===== src/rtl/program_loader_if.sv =====
// program_loader_if -- byte-stream handshake and instruction-memory write bus.
//   byteValid/byteData : program byte stream from the source
//   byteReady          : loader accepts byteData this cycle
//   wrAddr/wrData/wrEn : single-cycle instruction-memory write port
// Modports: master = stream source / memory side, slave = loader side.
interface program_loader_if #(
    parameter int ADDR_W = 16,
    parameter int DATA_W = 24
);
    logic              byteValid;
    logic [7:0]        byteData;
    logic              byteReady;
    logic [ADDR_W-1:0] wrAddr;
    logic [DATA_W-1:0] wrData;
    logic              wrEn;

    modport master (
        output byteValid, byteData,
        input  byteReady, wrAddr, wrData, wrEn
    );

    modport slave (
        input  byteValid, byteData,
        output byteReady, wrAddr, wrData, wrEn
    );
endinterface


===== src/rtl/program_loader.sv =====
// program_loader -- receives a length-prefixed, XOR-checksummed byte stream and
// writes it into instruction memory as DATA_W-bit words while holding the core
// in reset until a load completes with a good checksum.
//   clk, reset : clock and synchronous active-high reset
//   start      : one-cycle request to begin a load (honoured in IDLE/DONE/ERROR)
//   bus        : byte stream handshake and instruction-memory write port
//   cpuReset   : core reset, low only in DONE
//   busy       : load in progress
//   done       : last load completed with good checksum
//   error      : last load failed (length or checksum)
module program_loader #(
    parameter int ADDR_W    = 16,
    parameter int DATA_W    = 24,
    parameter int MAX_WORDS = 1024
) (
    input  logic              clk,
    input  logic              reset,
    input  logic              start,
    program_loader_if.slave   bus,
    output logic              cpuReset,
    output logic              busy,
    output logic              done,
    output logic              error
);

    typedef enum logic [2:0] {
        IDLE, LEN_HI, LEN_LO, DATA, WRITE, CHECK, DONE, ERROR
    } state_t;

    state_t            state, state_nx;
    logic [15:0]       length;
    logic [15:0]       word_idx;
    logic [DATA_W-1:0] word_reg;
    logic [1:0]        byte_cnt;
    logic [7:0]        csum;
    logic              ready;
    logic              accept;
    logic              load_start;
    logic [15:0]       len_full;

    assign ready    = (state == LEN_HI) || (state == LEN_LO) ||
                      (state == DATA)   || (state == CHECK);
    assign accept   = bus.byteValid && ready;
    // Full length as it will be once the low byte is captured.
    assign len_full = {length[15:8], bus.byteData};

    assign bus.byteReady = ready;
    assign bus.wrEn      = (state == WRITE);
    assign bus.wrAddr    = ADDR_W'(word_idx);
    assign bus.wrData    = word_reg;
    assign busy          = ready || (state == WRITE);
    assign done          = (state == DONE);
    assign error         = (state == ERROR);
    assign cpuReset      = (state != DONE);

    always_comb begin
        state_nx   = state;
        load_start = 1'b0;
        case (state)
            IDLE, DONE, ERROR: begin
                if (start) begin
                    state_nx   = LEN_HI;
                    load_start = 1'b1;
                end
            end
            LEN_HI: if (accept) state_nx = LEN_LO;
            LEN_LO: begin
                if (accept) begin
                    if (len_full == 16'd0)
                        state_nx = CHECK;
                    else if (len_full > 16'(MAX_WORDS))
                        state_nx = ERROR;
                    else
                        state_nx = DATA;
                end
            end
            DATA: if (accept && byte_cnt == 2'd2) state_nx = WRITE;
            WRITE: begin
                if (16'(word_idx + 16'd1) == length)
                    state_nx = CHECK;
                else
                    state_nx = DATA;
            end
            CHECK: begin
                if (accept)
                    state_nx = (bus.byteData == csum) ? DONE : ERROR;
            end
            default: state_nx = IDLE;
        endcase
    end

    always_ff @(posedge clk) begin
        if (reset) begin
            state    <= IDLE;
            length   <= '0;
            word_idx <= '0;
            word_reg <= '0;
            byte_cnt <= '0;
            csum     <= '0;
        end else begin
            state <= state_nx;
            if (load_start) begin
                length   <= '0;
                word_idx <= '0;
                word_reg <= '0;
                byte_cnt <= '0;
                csum     <= '0;
            end
            case (state)
                LEN_HI: if (accept) length[15:8] <= bus.byteData;
                LEN_LO: if (accept) length[7:0]  <= bus.byteData;
                DATA: begin
                    if (accept) begin
                        word_reg <= {word_reg[DATA_W-9:0], bus.byteData};
                        csum     <= csum ^ bus.byteData;
                        byte_cnt <= (byte_cnt == 2'd2) ? 2'd0 : 2'(byte_cnt + 2'd1);
                    end
                end
                WRITE: word_idx <= 16'(word_idx + 16'd1);
                default: ;
            endcase
        end
    end

endmodule


===== src/flat_wrapper.sv =====
// flat-port wrapper written by rule: the top's interface ports become plain ports
module program_loader_flat 
#(
    parameter int ADDR_W    = 16,
    parameter int DATA_W    = 24,
    parameter int MAX_WORDS = 1024
)
  (clk, reset, start, cpuReset, busy, done, error, bus_byteValid, bus_byteData, bus_byteReady, bus_wrAddr, bus_wrData, bus_wrEn);
  program_loader_if #(.ADDR_W(ADDR_W), .DATA_W(DATA_W)) bus_i ();
  input  logic clk;
  input  logic reset;
  input  logic start;
  output logic cpuReset;
  output logic busy;
  output logic done;
  output logic error;
  input wire logic [$bits(bus_i.byteValid)-1:0] bus_byteValid;
  input wire logic [$bits(bus_i.byteData)-1:0] bus_byteData;
  output wire logic [$bits(bus_i.byteReady)-1:0] bus_byteReady;
  output wire logic [$bits(bus_i.wrAddr)-1:0] bus_wrAddr;
  output wire logic [$bits(bus_i.wrData)-1:0] bus_wrData;
  output wire logic [$bits(bus_i.wrEn)-1:0] bus_wrEn;
  assign bus_i.byteValid = bus_byteValid;
  assign bus_i.byteData = bus_byteData;
  assign bus_byteReady = bus_i.byteReady;
  assign bus_wrAddr = bus_i.wrAddr;
  assign bus_wrData = bus_i.wrData;
  assign bus_wrEn = bus_i.wrEn;
  program_loader #(.ADDR_W(ADDR_W), .DATA_W(DATA_W), .MAX_WORDS(MAX_WORDS)) u_core (.clk(clk), .reset(reset), .start(start), .bus(bus_i), .cpuReset(cpuReset), .busy(busy), .done(done), .error(error));
endmodule

===== config.mk =====
export PLATFORM = asap7
export DESIGN_NAME = program_loader_flat
export DESIGN_NICKNAME = d
export VERILOG_FILES = /design/src/rtl/program_loader_if.sv /design/src/rtl/program_loader.sv /design/src/flat_wrapper.sv
export SDC_FILE = /design/constraint.sdc
export NUM_CORES = 1
export LEC_CHECK = 0
export ABC_AREA = 0
export BUFFER_PORTS_ARGS = -buffer_cell BUFx2_ASAP7_75t_R
export CAP_MARGIN = 10
export CORE_UTILIZATION = 33
export CORNER = WC
export CTS_CLUSTER_DIAMETER = 15
export DETAILED_ROUTE_END_ITERATION = 12
export PLACE_DENSITY_LB_ADDON = 0.05
export SLEW_MARGIN = 30
export SYNTH_ARGS = -nofsm -noshare
export SYNTH_HDL_FRONTEND = slang
export SYNTH_SLANG_ARGS = --single-unit

===== constraint.sdc =====
# times in ps, capacitances in fF
create_clock -name clk -period 1511 [get_ports clk]
set_input_delay 226.65 -clock clk [delete_from_list [all_inputs] [get_ports clk]]
set_output_delay 226.65 -clock clk [all_outputs]
set_load 2 [all_outputs]

===== asap7_excerpts/config.mk =====
# From asap7/config.mk (excerpt)
# A value set with ?= is a default, which the design's own settings replace.
export DONT_USE_CELLS          = *x1p*_ASAP7* *xp*_ASAP7*
export DONT_USE_CELLS          += SDF* ICG*
export IO_PLACER_H             ?= M4
export IO_PLACER_V             ?= M5
export MIN_ROUTING_LAYER       ?= M2
export MIN_CLK_ROUTING_LAYER   ?= M4
export MAX_ROUTING_LAYER       ?= M7

===== asap7_excerpts/tech.lef =====
# From asap7/lef/asap7_tech_1x_201209.lef (excerpt)
LAYER M1
  TYPE ROUTING ;
  DIRECTION VERTICAL ;
  PITCH 0.036 ;
  WIDTH 0.018 ;
END M1
LAYER M2
  TYPE ROUTING ;
  DIRECTION HORIZONTAL ;
  WIDTH 0.018 ;
  PITCH 0.045 0.036 ;
END M2
LAYER M3
  TYPE ROUTING ;
  DIRECTION VERTICAL ;
  PITCH 0.036 ;
  WIDTH 0.018 ;
END M3
LAYER M4
  TYPE ROUTING ;
  DIRECTION HORIZONTAL ;
  PITCH 0.048 ;
  WIDTH 0.024 ;
END M4
LAYER M5
  TYPE ROUTING ;
  DIRECTION VERTICAL ;
  PITCH 0.048 ;
  WIDTH 0.024 ;
END M5
LAYER M6
  TYPE ROUTING ;
  DIRECTION HORIZONTAL ;
  PITCH 0.064 ;
  WIDTH 0.032 ;
END M6
LAYER M7
  TYPE ROUTING ;
  DIRECTION VERTICAL ;
  PITCH 0.064 ;
  WIDTH 0.032 ;
  TYPE ROUTING ;
  DIRECTION VERTICAL ;
END M7
# From asap7/lef/asap7sc7p5t_28_R_1x_220121a.lef (excerpt)
SITE asap7sc7p5t
  CLASS CORE ;
  SIZE 0.054 BY 0.270 ;
END asap7sc7p5t

===== asap7_excerpts/setRC.tcl =====
# From asap7/setRC.tcl (excerpt)
# kohm/um and fF/um, for estimates until the routed wires are extracted.
set_layer_rc -layer M2 -resistance 4.62311E-02 -capacitance 1.84542E-01
set_layer_rc -layer M3 -resistance 3.63251E-02 -capacitance 1.53955E-01
set_layer_rc -layer M4 -resistance 2.03083E-02 -capacitance 1.89434E-01
set_layer_rc -layer M5 -resistance 1.93005E-02 -capacitance 1.71593E-01
set_layer_rc -layer M6 -resistance 1.18619E-02 -capacitance 1.76146E-01
set_layer_rc -layer M7 -resistance 1.25311E-02 -capacitance 1.47030E-01
set_wire_rc -signal -resistance 3.23151E-02 -capacitance 1.73323E-01
set_wire_rc -clock -resistance 5.13971E-02 -capacitance 1.44549E-01

===== asap7_excerpts/cells.lib =====
/* Excerpt of the cell library that the flow read, with its values unchanged. It holds, for a
   selection of cell families, the type with the most instances after synthesis (run 1). Some cells
   of the worst setup path after synthesis (run 1) are included. Delay tables are given for some
   arcs of that path. Units and nominal conditions, the same in each file, are given once.
   Everything else is left out. */
/* asap7/lib/NLDM/asap7sc7p5t_INVBUF_RVT_SS_nldm_220122.lib.gz */
library (asap7sc7p5t_INVBUF_RVT_SS_nldm_211120) {
  delay_model : table_lookup;
  capacitive_load_unit (1,ff);
  leakage_power_unit : "1pW";
  time_unit : "1ps";
  voltage_unit : "1V";
  input_threshold_pct_fall : 50;
  input_threshold_pct_rise : 50;
  nom_temperature : 100;
  nom_voltage : 0.63;
  output_threshold_pct_fall : 50;
  output_threshold_pct_rise : 50;
  slew_lower_threshold_pct_fall : 10;
  slew_lower_threshold_pct_rise : 10;
  slew_upper_threshold_pct_fall : 90;
  slew_upper_threshold_pct_rise : 90;
  operating_conditions (PVT_0P63V_100C) {
    process : 1;
    temperature : 100;
    voltage : 0.63;
  }
  lu_table_template (delay_template_7x7_x1) {
    variable_1 : input_net_transition;
    variable_2 : total_output_net_capacitance;
  }
  cell (BUFx2_ASAP7_75t_R) {
    area : 0.0729;
    pin (Y) {
      direction : output;
      function : "A";
      timing () {
        related_pin : "A";
        timing_sense : positive_unate;
        timing_type : combinational;
        cell_rise (delay_template_7x7_x1) {
          index_1 ("5, 10, 20, 40, 80, 160, 320");
          index_2 ("1.44, 2.88, 5.76, 11.52, 23.04, 46.08, 92.16");
          values ( \
            "24.4071, 29.7048, 39.3654, 58.0474, 95.0163, 168.819, 316.285", \
            "26.3042, 31.6256, 41.1868, 59.9505, 96.839, 170.67, 318.201", \
            "29.897, 35.1704, 44.8399, 63.53, 100.531, 174.337, 321.807", \
            "36.702, 41.9959, 51.6744, 70.2806, 107.291, 181.112, 328.579", \
            "46.8935, 52.3365, 62.1418, 80.8792, 117.768, 191.583, 339.081", \
            "60.9308, 66.7068, 76.5867, 95.437, 132.318, 205.994, 353.48", \
            "79.8397, 86.3696, 96.8407, 115.442, 152.355, 226.391, 373.977" \
          );
        }
      }
    }
    pin (A) {
      direction : input;
      capacitance : 0.5065;
      rise_capacitance : 0.5065;
      fall_capacitance : 0.506375;
    }
  }
  cell (INVx1_ASAP7_75t_R) {
    area : 0.04374;
    leakage_power () {
      value : 707.158;
    }
    pin (Y) {
      direction : output;
      function : "!A";
      timing () {
        related_pin : "A";
        timing_sense : negative_unate;
        timing_type : combinational;
        cell_fall (delay_template_7x7_x1) {
          index_1 ("5, 10, 20, 40, 80, 160, 320");
          index_2 ("0.72, 1.44, 2.88, 5.76, 11.52, 23.04, 46.08");
          values ( \
            "8.10077, 11.6397, 18.61, 32.5206, 60.4052, 116.053, 227.272", \
            "10.0385, 13.475, 20.5114, 34.4091, 62.2385, 117.783, 229.035", \
            "13.3213, 17.2632, 24.2587, 38.2193, 66.037, 121.527, 232.688", \
            "17.9629, 23.5335, 31.9242, 45.8725, 73.6283, 129.002, 240.03", \
            "24.2246, 32.2549, 44.0278, 61.344, 89.3587, 144.255, 254.776", \
            "32.7812, 43.8698, 60.0924, 84.6722, 119.795, 176.055, 286.655", \
            "43.8774, 59.4999, 82.2933, 116.631, 166.354, 236.966, 349.355" \
          );
        }
      }
    }
    pin (A) {
      direction : input;
      capacitance : 0.578766;
      rise_capacitance : 0.578766;
      fall_capacitance : 0.578112;
    }
  }
}
/* asap7/lib/NLDM/asap7sc7p5t_SEQ_RVT_SS_nldm_220123.lib */
library (asap7sc7p5t_SEQ_RVT_SS_nldm_220123) {
  cell (DFFHQNx1_ASAP7_75t_R) {
    area : 0.2916;
    leakage_power () {
      value : 3148.24;
    }
    pin (QN) {
      direction : output;
      function : "IQN";
    }
    pin (CLK) {
      direction : input;
      capacitance : 0.446638;
      rise_capacitance : 0.446567;
      fall_capacitance : 0.446638;
    }
    pin (D) {
      direction : input;
      capacitance : 0.524726;
      rise_capacitance : 0.524726;
      fall_capacitance : 0.518657;
    }
    ff (IQN,IQNN) {
      clocked_on : "CLK";
      next_state : "!D";
    }
  }
}
/* asap7/lib/NLDM/asap7sc7p5t_SIMPLE_RVT_SS_nldm_211120.lib.gz */
library (asap7sc7p5t_SIMPLE_RVT_SS_nldm_211120) {
  lu_table_template (delay_template_7x7_x1) {
    variable_1 : input_net_transition;
    variable_2 : total_output_net_capacitance;
  }
  cell (AND2x2_ASAP7_75t_R) {
    area : 0.08748;
    leakage_power () {
      value : 2258.46;
    }
    pin (Y) {
      direction : output;
      function : "(A * B)";
    }
    pin (A) {
      direction : input;
      capacitance : 0.447496;
      rise_capacitance : 0.447496;
      fall_capacitance : 0.437154;
    }
    pin (B) {
      direction : input;
      capacitance : 0.490388;
      rise_capacitance : 0.489888;
      fall_capacitance : 0.490388;
    }
  }
  cell (NAND2x1_ASAP7_75t_R) {
    area : 0.08748;
    leakage_power () {
      value : 1019.9;
    }
    pin (Y) {
      direction : output;
      function : "(!A) + (!B)";
    }
    pin (A) {
      direction : input;
      capacitance : 0.924899;
      rise_capacitance : 0.924899;
      fall_capacitance : 0.89242;
    }
    pin (B) {
      direction : input;
      capacitance : 0.924444;
      rise_capacitance : 0.924352;
      fall_capacitance : 0.924444;
    }
  }
  cell (OR2x2_ASAP7_75t_R) {
    area : 0.08748;
    pin (Y) {
      direction : output;
      function : "(A) + (B)";
      timing () {
        related_pin : "B";
        timing_sense : positive_unate;
        timing_type : combinational;
        cell_rise (delay_template_7x7_x1) {
          index_1 ("5, 10, 20, 40, 80, 160, 320");
          index_2 ("1.44, 2.88, 5.76, 11.52, 23.04, 46.08, 92.16");
          values ( \
            "25.4373, 30.8052, 40.5336, 59.2504, 96.2516, 170.067, 317.613", \
            "27.3071, 32.6016, 42.3941, 61.0974, 98.2125, 171.942, 319.469", \
            "30.8943, 36.2329, 45.9611, 64.6709, 101.709, 175.532, 323.074", \
            "37.8395, 43.1584, 52.8576, 71.5199, 108.34, 182.197, 329.742", \
            "48.3695, 53.9155, 63.707, 82.4349, 119.247, 193.085, 340.648", \
            "63.1556, 69.0003, 79.1139, 97.7173, 134.68, 208.346, 355.525", \
            "83.7985, 90.4049, 100.819, 119.657, 156.836, 230.516, 378.034" \
          );
        }
      }
    }
    pin (A) {
      direction : input;
      capacitance : 0.473034;
      rise_capacitance : 0.464643;
      fall_capacitance : 0.473034;
    }
    pin (B) {
      direction : input;
      capacitance : 0.486821;
      rise_capacitance : 0.486821;
      fall_capacitance : 0.485815;
    }
  }
}

==> Word-level counts from Yosys, hierarchy flattened <==
Cells that the tools add are included.
Widths: inputs -> output; s select.
{ "op_classes": {"addsub": 2, "magnitude_cmp": 1, "n_eq_ne": 16, "n_mux": 29, "bitwise_logic": 1, "reduce_logical": 11} }
{ "ops": {"columns": ["cell", "n"], "rows": [
  ["$mux 24", 3],
  ["$mux 8", 7],
  ["$mux 16", 3],
  ["$mux 3", 8],
  ["$pmux 3 s6", 1],
  ["$add 16x1->16 const B", 1],
  ["$eq 16x16->1", 1],
  ["$gt 16x11->1 const B", 1],
  ["$logic_not 16->1", 1],
  ["$eq 3x3->1 const B", 4],
  ["$eq 8x8->1", 1],
  ["$mux 2", 4],
  ["$xor 8x8->8", 1],
  ["$eq 3x2->1 const B", 2],
  ["$ne 2x1->1 const B", 3],
  ["$reduce_and 5->1", 1],
  ["$logic_or 1x1->1", 4],
  ["$ne 2x2->1 const B", 2],
  ["$eq 3x1->1 const B", 1],
  ["$logic_not 3->1", 1],
  ["$mux 1", 3],
  ["$ne 3x3->1 const B", 1],
  ["$reduce_or 3->1", 1],
  ["$add 2x1->2 const B", 1],
  ["3 further kinds", 4]
]} }
{ "word_totals": {"register_bits": 69, "input_bits": 12, "out_inout_bits": 46, "word_cells": 66} }

==> Logic depth before layout (Yosys ltp) <==
Gate-level depths: netlist (run 1).
{ "depth": {"depth_word": 8, "depth_mapped": 10, "ltp_nobuf": 6} }

==> Least setup slack after synthesis (run 1) <==
OpenSTA, ideal clock, no wires.
{ "synth_path": {"kind": "flip-flop to output port", "start": "register u_core.state[0]", "end": "output port busy", "arrival_ps": 393.3, "required_time_ps": 1284.4, "path_slack_ps": 891.1, "path_stages_with_launch": 6, "path_buffers": 1, "cell_sequence": "DFFHQNx1 > INVx1 > OR3x1 > INVx1 > BUFx2 > OR2x2"} }
{ "synth_lines": {"columns": ["item", "line_no", "text"], "rows": [
  ["from (decl)", "program_loader.sv:30", "state_t state, state_nx;"],
  ["from (signal assigned)", "program_loader.sv:101", "state <= state_nx;"],
  ["$eq 3x3->1", null, null],
  ["via bus_wrEn", "flat_wrapper.sv:22", "output wire logic [$bits(bus_i.wrEn)-1:0] bus_wrEn;"],
  ["$logic_or 1x1->1", "program_loader.sv:51", "assign busy = ready || (state == WRITE);"],
  ["to (decl)", "flat_wrapper.sv:14", "output logic busy;"]
]} }
The timed path passes the listed nets, and every way through them passes these cells.

==> Worst setup path in the final report (run 1) <==
{ "layout_path": {"start": "register u_core.state[1]", "end": "output port bus_wrEn"} }
{ "layout_via": {"elab_chain_len": 1} }
{ "layout_lines": {"columns": ["item", "line_no", "text"], "rows": [
  ["$eq 3x3->1", "program_loader.sv:48", "assign bus.wrEn = (state == WRITE);"],
  ["to (decl)", "flat_wrapper.sv:22", null]
]} }
No other way between the ends.

==> The excerpt's cells in the synthesized netlist (run 1) <==
{ "synth_cells_by_type": {"columns": ["cell_type", "n", "total_area_um2"], "rows": [
  ["INVx1", 73, 3.193],
  ["DFFHQNx1", 69, 20.120],
  ["AND2x2", 37, 3.237],
  ["NAND2x1", 26, 2.274],
  ["BUFx2", 24, 1.750],
  ["OR2x2", 11, 0.962],
  ["types not in the excerpt (27)", 227, 26.915],
  ["all cells", 467, 58.451]
]} }

==> Slew, load and delay along the worst setup path after synthesis (run 1) <==
OpenSTA, ideal clock, no wires.
{ "synth_path_start": {"kind": "flip-flop to output port", "launch_clock_arrival_ps": 0.0} }
{ "synth_arcs": {"columns": ["cell_type", "pins", "edge_in_out", "input_transition_ps", "load_cap_fF", "arc_delay_ps", "out_arrival_ps"], "rows": [
  ["DFFHQNx1", "CLK to QN", "rise to rise", 0.0, 4.53, 99.3, 99.3],
  ["INVx1", "A to Y", "rise to fall", 80.8, 3.74, 49.4, 148.7],
  ["OR3x1", "B to Y", "fall to fall", 54.5, 2.55, 65.3, 214.0],
  ["INVx1", "A to Y", "fall to rise", 37.3, 6.40, 58.4, 272.4],
  ["BUFx2", "A to Y", "rise to rise", 95.6, 8.49, 73.8, 346.3],
  ["OR2x2", "B to Y", "rise to rise", 66.7, 2.00, 47.0, 393.3]
]} }
{ "synth_path_end": {"arrival_ps": 393.3, "required_time_ps": 1284.3, "path_slack_ps": 891.1} }

==> results.json, run 1 <==
{
  "cp_num_buf_inv": 4,
  "die-area_um2": 234,
  "placed_area_um2": 63.2,
  "fp.dieH_um": 15.3,
  "gr-total-overflow": 0,
  "drv_slew": 0,
  "root_buffer": "BUFx4",
  "crit_cells": 5,
  "r2r_end": "u_core.bus.wrData[6]",
  "grt_setup_unrepaired": "no",
  "fmax_mhz": 1200,
  "route.detailed.drc": 0,
  "viasPerCell": 6.76,
  "min_period_ps": 836,
  "grt_use_total_pct": 6.92,
  "path_delay_family": "buffers and inverters",
  "critical_path_required_ps": 1284,
  "relSlewSlack_pct": 38.8,
  "drtAntennaViolNets": 0,
  "postCtsHoldBufs": 0,
  "yosysSeqAreaShare_pct": 34.4,
  "critPathCapture": "bus_wrEn",
  "cp-end-kind": "primary output",
  "setup_viol": 0,
  "cp.arrival_ps": 609,
  "grt_pass1_vias": 3921,
  "netlist_instances": 467,
  "reg2reg_from": "u_core.state[1]",
  "post-cts-setup-buffers": 0,
  "power.leakage_nw": 898,
  "avgSynthCellArea_um2": 0.125,
  "grt_max_degree": 39,
  "worstMarginPinSlew_ps": 196,
  "cts_tree": "built",
  "vias": 4141,
  "cts.sinks": 69,
  "drtIter0Drc": 177,
  "num_rows": 48,
  "wl_m4_um": 72,
  "ios": 58,
  "criticalPathCategory": "reg2out",
  "period_share_pct": 55.3,
  "drv_cap": 0,
  "rrSetupSlack_ps": 860,
  "synthDistinctLibCells": 33,
  "crit_chain": "INVx1 -> OR3x1 -> INVx1 -> BUFx2 -> BUFx2",
  "hold_violations": 0,
  "ys_ff_latch": 69,
  "ir_drop_uv": 518,
  "holdCritPathClass": "reg2reg",
  "core_area_um2": 171,
  "cts_buffers": 9,
  "clock_latency_ps": 95,
  "synth_area_um2": 58.5,
  "slowest_stage": "DFFHQNx1",
  "syn_nets": 479,
  "dr.pass1.iters": 2,
  "yosysWarnings": 1,
  "start_util_pct": 34.1,
  "avgRoutedWirePerCell_um": 2.10,
  "status": "complete, no violations",
  "fin_tns_setup_ps": 0,
  "dp_hpwl_um": 927,
  "slowest_delay_ps": 125,
  "area_delta_synth_final_pct": 12.7,
  "hold_depth": 1,
  "finalWirelength_mm": 1.29,
  "clockBufferDepth": 2,
  "power.density_mw_per_mm2": 2060,
  "grt_pass1_wl_mm": 2.01,
  "wl_m2_um": 538,
  "crit_fanout": 15,
  "finalNetCount": 524,
  "clk_pin_slew_ps": 38,
  "route.m3.wl_um": 634,
  "htreeDepth": 3,
  "numPortBuffers": 57,
  "reg2regPathDepth": 8,
  "startpoint": "u_core.state[1]",
  "die_w_um": 15.3,
  "fin_area_um2": 65.9,
  "start_kind": "flip-flop",
  "routabilityCongestion": 0.532,
  "n_antenna_cell": 0,
  "worst_clock_skew_ps": 5.90,
  "post_cts_resized": 0,
  "drive_gt1_share_pct": 36.9
}
-- layer usage --
layer  up-vias  GRT usage, %  part of all wire, %
M1        1672             -                    -
M2        2267          15.4                   42
M3         165          13.7                   49
M4          37          2.60                  5.6
M5           0          1.99                  3.1
M6           0             0                    0
M7           -             0                    0
-- how the worst min path moves through the flow --
| stage | endpoint | start | slack [ps] |
|---|---|---|---|
| 3_5_place_dp | u_core.csum[5] | u_core.csum[5] | 95 |
| 5_1_grt | u_core.csum[5] | u_core.csum[5] | 97 |
| 6_report | u_core.csum[5] | u_core.csum[5] | 94 |
| 2_1_floorplan | u_core.csum[2] | u_core.csum[2] | 91 |
| 4_1_cts | u_core.csum[3] | u_core.csum[3] | 95 |
| 3_3_place_gp | u_core.csum[3] | u_core.csum[3] | 93 |
-- cell usage after synthesis --
cell      instances  area share [%]
INVx1            73             5.5
DFFHQNx1         69              34
AND2x2           37             5.5
NAND2x1          26             3.9
OR3x1            25             3.7
BUFx2            24             3.0
AOI21x1          20             4.0
AO32x1           18             3.6
OAI22x1          18             4.5
AO21x1           17             2.5
OA21x2           17             3.0
XNOR2x2          17             4.7
NOR2x1           16             2.4
OR2x2            11             1.6
XOR2x2           11             3.0
AOI211x1          8             2.4
OA211x2           8             1.6
AND3x1            7             1.0
AND4x1            6             1.0
AND5x1            6             1.2
OAI21x1           6             1.2
OR4x1             5            0.87
BUFx6f            4             1.0
BUFx3             3            0.45
OA22x2            3            0.75
AO221x1           2            0.50
NOR3x1            2            0.55
OR4x2             2            0.40
OR5x1             2            0.40
AO211x2           1            0.40
BUFx8             1            0.30
OA33x2            1            0.25
XNOR2x1           1            0.30
-- per-stage QoR --
stage	power (W)	setup slack, ps	utilization [%]	cells	hold WS [ps]
6_report	0.000136	675	38.4	613	94.2
2_1_floorplan	0.0000946	891	-	467	90.9
3_5_place_dp	0.000103	786	36.9	593	94.7
5_1_grt	0.000141	649	38.4	613	97.1
4_1_cts	0.000136	675	38.0	609	95.3
3_3_place_gp	0.000101	783	36.6	590	93.4
-- logic make-up after synthesis --
family | share of synthesized area [%]
compound gates | 24.7
buf+inv | 10.2
simple gates | 22.7
xor+xnor | 7.98
flops | 34.4
-- power breakdown --
group / internal [W] / switching (W) / leakage (nW) / total [W]
Sequential: 0.0000475 / 0.00000436 / 174 / 0.0000521
Combinational: 0.0000206 / 0.0000281 / 688 / 0.0000494
Clock: 0.0000166 / 0.0000177 / 35.7 / 0.0000343
-- cell type report --
type | instances | area, um2
clock buffer | 12 | 1.55
sequential | 69 | 20.1
fill | 879 | 106
timing repair buffer | 66 | 5.38
tap | 96 | 2.80
clock inverter | 4 | 0.452
inverter | 73 | 3.21
multi-input combinational | 293 | 32.4
-- sequential cells by signal (all words and copies together), names as in the netlist --
signal             flops
u_core.bus.wrData     24
u_core.state           3
u_core.byte_cnt        2
u_core.csum            8
u_core.length         16
u_core.bus.wrAddr     16
-- placed cells by master (no fill, tap or decap), types with 7 or more instances in the layout --
| cell | n |
|---|---|
| AND2x2 | 37 |
| NOR2x1 | 16 |
| AO32x1 | 18 |
| BUFx4 | 9 |
| OAI22x1 | 18 |
| AOI211x1 | 8 |
| XNOR2x2 | 17 |
| AO21x1 | 17 |
| INVx1 | 72 |
| NAND2x1 | 26 |
| AND3x1 | 7 |
| DFFHQNx1 | 69 |
| XOR2x2 | 11 |
| OR2x2 | 11 |
| OR3x1 | 25 |
| BUFx2 | 60 |
| AOI21x1 | 20 |
| OA211x2 | 8 |
| OA21x2 | 17 |
Power figures use the tool's default switching activity.
==> inputs of run 2 (changes only) <==
Clock period 1511 ps to 840 ps, I/O delays scaled along.
==> run 2 against run 1 <==
  * Non-clock buffer count rose by 4
  * Sequential cell count unchanged
  * Sequential power increased by 79%
  * Final cell count is 0.65% higher
  * Power rose by 79%
  * Clock skew increased by 0.37 ps
  * Routed wire length up 1.7%
  * Hold slack worse by 21 ps
  * Die area unchanged
==> results.json, run 2 (synthesis gave the netlist of run 1 again) <==
{
  "hold_violations": 0,
  "die-area_um2": 234,
  "slowest_stage": "DFFHQNx1",
  "fp.dieH_um": 15.3,
  "critical_path_required_ps": 714,
  "p_int_w": 0.000154,
  "drv_cap": 0,
  "fmax_mhz": 1410,
  "relSlewSlack_pct": 39.5,
  "reg2regPathDepth": 9,
  "comb_power_share_pct": 36.6,
  "status": "complete, no violations",
  "dp_hpwl_um": 944,
  "holdPathEnd": "u_core.csum[6]",
  "worst_clock_skew_ps": 6.28,
  "n_antenna_cell": 0,
  "power.density_mw_per_mm2": 3660,
  "grt_setup_unrepaired": "no",
  "num_rows": 48,
  "layout_common_cells": "INVx1, DFFHQNx1, BUFx2",
  "start_util_pct": 34.1,
  "nFillCells": 909,
  "r2r_end": "u_core.csum[5]",
  "area_delta_synth_final_pct": 13.4,
  "startpoint": "u_core.state[1]",
  "holdCritPathClass": "in2reg",
  "criticalPathCategory": "reg2out",
  "crit_chain": "INVx1 -> OR3x1 -> INVx1 -> OR2x2 -> BUFx2",
  "reg2reg_from": "u_core.state[1]",
  "cp_common_cell": "INVx1",
  "fin_util_pct": 38.6,
  "path_delay_family": "buffers and inverters",
  "drive_gt1_share_pct": 37.4,
  "fin_tns_setup_ps": 0,
  "start_kind": "flip-flop",
  "dr.pass1.iters": 3,
  "largest_register_ffs": 24,
  "ir_drop_uv": 939,
  "drtAntennaViolNets": 0,
  "slowest_delay_ps": 121,
  "rrSetupSlack_ps": 172,
  "viasPerCell": 6.82,
  "route.m3.wl_um": 634,
  "min_period_ps": 711,
  "drv_slew": 0,
  "setup_viol": 0,
  "grt_pass1_wl_mm": 2.04,
  "p_seq_share_pct": 38.5,
  "ios": 58,
  "finalNetCount": 528,
  "grt_use_total_pct": 7.02,
  "post_cts_resized": 0,
  "worstMarginPinSlew_ps": 194,
  "clk_pin_slew_ps": 36,
  "wl_m4_um": 70,
  "period_share_pct": 84.6,
  "fin_area_um2": 66.3,
  "clock_latency_ps": 93,
  "power.leakage_nw": 907,
  "route.detailed.drc": 0,
  "switchingPower_w": 0.0000876,
  "cts_tree": "built",
  "switching_share_pct": 36.1,
  "final_common_cell": "INVx1",
  "grt_pass1_vias": 3983,
  "grt_max_degree": 39,
  "cts_buffers": 9,
  "clockPowerShare_pct": 24.9,
  "cp-end-kind": "primary output",
  "cts.sinks": 69,
  "gr-total-overflow": 0,
  "pre_cts_slack_ps": 182,
  "wl_m2_um": 557,
  "cp.arrival_ps": 585,
  "post-cts-setup-buffers": 0,
  "min_from": "reset",
  "hold_depth": 2,
  "numPortBuffers": 57,
  "clockBufferDepth": 2,
  "finalWirelength_mm": 1.31,
  "crit_fanout": 14,
  "routabilityCongestion": 0.543,
  "postCtsHoldBufs": 0,
  "avgRoutedWirePerCell_um": 2.12,
  "vias": 4208,
  "die_w_um": 15.3,
  "placed_area_um2": 63.4,
  "htreeDepth": 3,
  "fin_ws_ps": 129,
  "drtIter0Drc": 95,
  "core_area_um2": 171,
  "cp_num_buf_inv": 3,
  "root_buffer": "BUFx4",
  "power_w": 0.000243
}
==> run 2: changes by cell type in the layout (fill, tap and decap cells not counted), sizes merged <==
cell / before / now
BUF: 78 / 82
==> run 2: power groups by stage <==
stage	registers (W)	logic (W)	clock network, W
5_1_grt	0.0000939	0.0000942	0.0000644
4_1_cts	0.0000934	0.0000885	0.0000618
3_3_place_gp	0.0000967	0.0000838	0
2_1_floorplan	0.0000930	0.0000765	0
3_5_place_dp	0.0000967	0.0000884	0
6_report	0.0000934	0.0000888	0.0000604
==> run 2: through the flow <==
step,hold slack (ps),cells
2_1_floorplan,90.9,467
3_3_place_gp,93.3,592
3_5_place_dp,94.9,595
4_1_cts,95.3,611
5_1_grt,68.6,617
6_report,73.4,617
==> run 2: worst max path at each step <==
stage | endpoint | slack [ps] | depth (start not counted)
3_5_place_dp | u_core.csum[5] | 182 | 9
2_1_floorplan | u_core.state[2] | 299 | 8
6_report | busy | 129 | 5
5_1_grt | busy | 106 | 5
4_1_cts | busy | 128 | 5
3_3_place_gp | u_core.csum[5] | 191 | 6
==> run 2: per-layer routing <==
layer  part of all wire (%)  track usage [%]  vias to the layer above
M3                       48             13.8                      156
M7                        0                0                        -
M4                      5.4             1.85                       43
M1                        -                -                     1680
M5                      3.5             2.56                        0
M2                       43             16.0                     2329
M6                        0                0                        0
==> run 2: layout make-up <==
class / count / area [um2] / area share (%)
inverters: 73 / 3.21 / 4.84
flip-flops and latches: 69 / 20.1 / 30.4
multi-input cells: 293 / 32.4 / 48.8
repair buffers: 70 / 5.82 / 8.78
clock inverters: 4 / 0.321 / 0.484
clock buffers: 12 / 1.63 / 2.46
well taps: 96 / 2.80 / 4.22
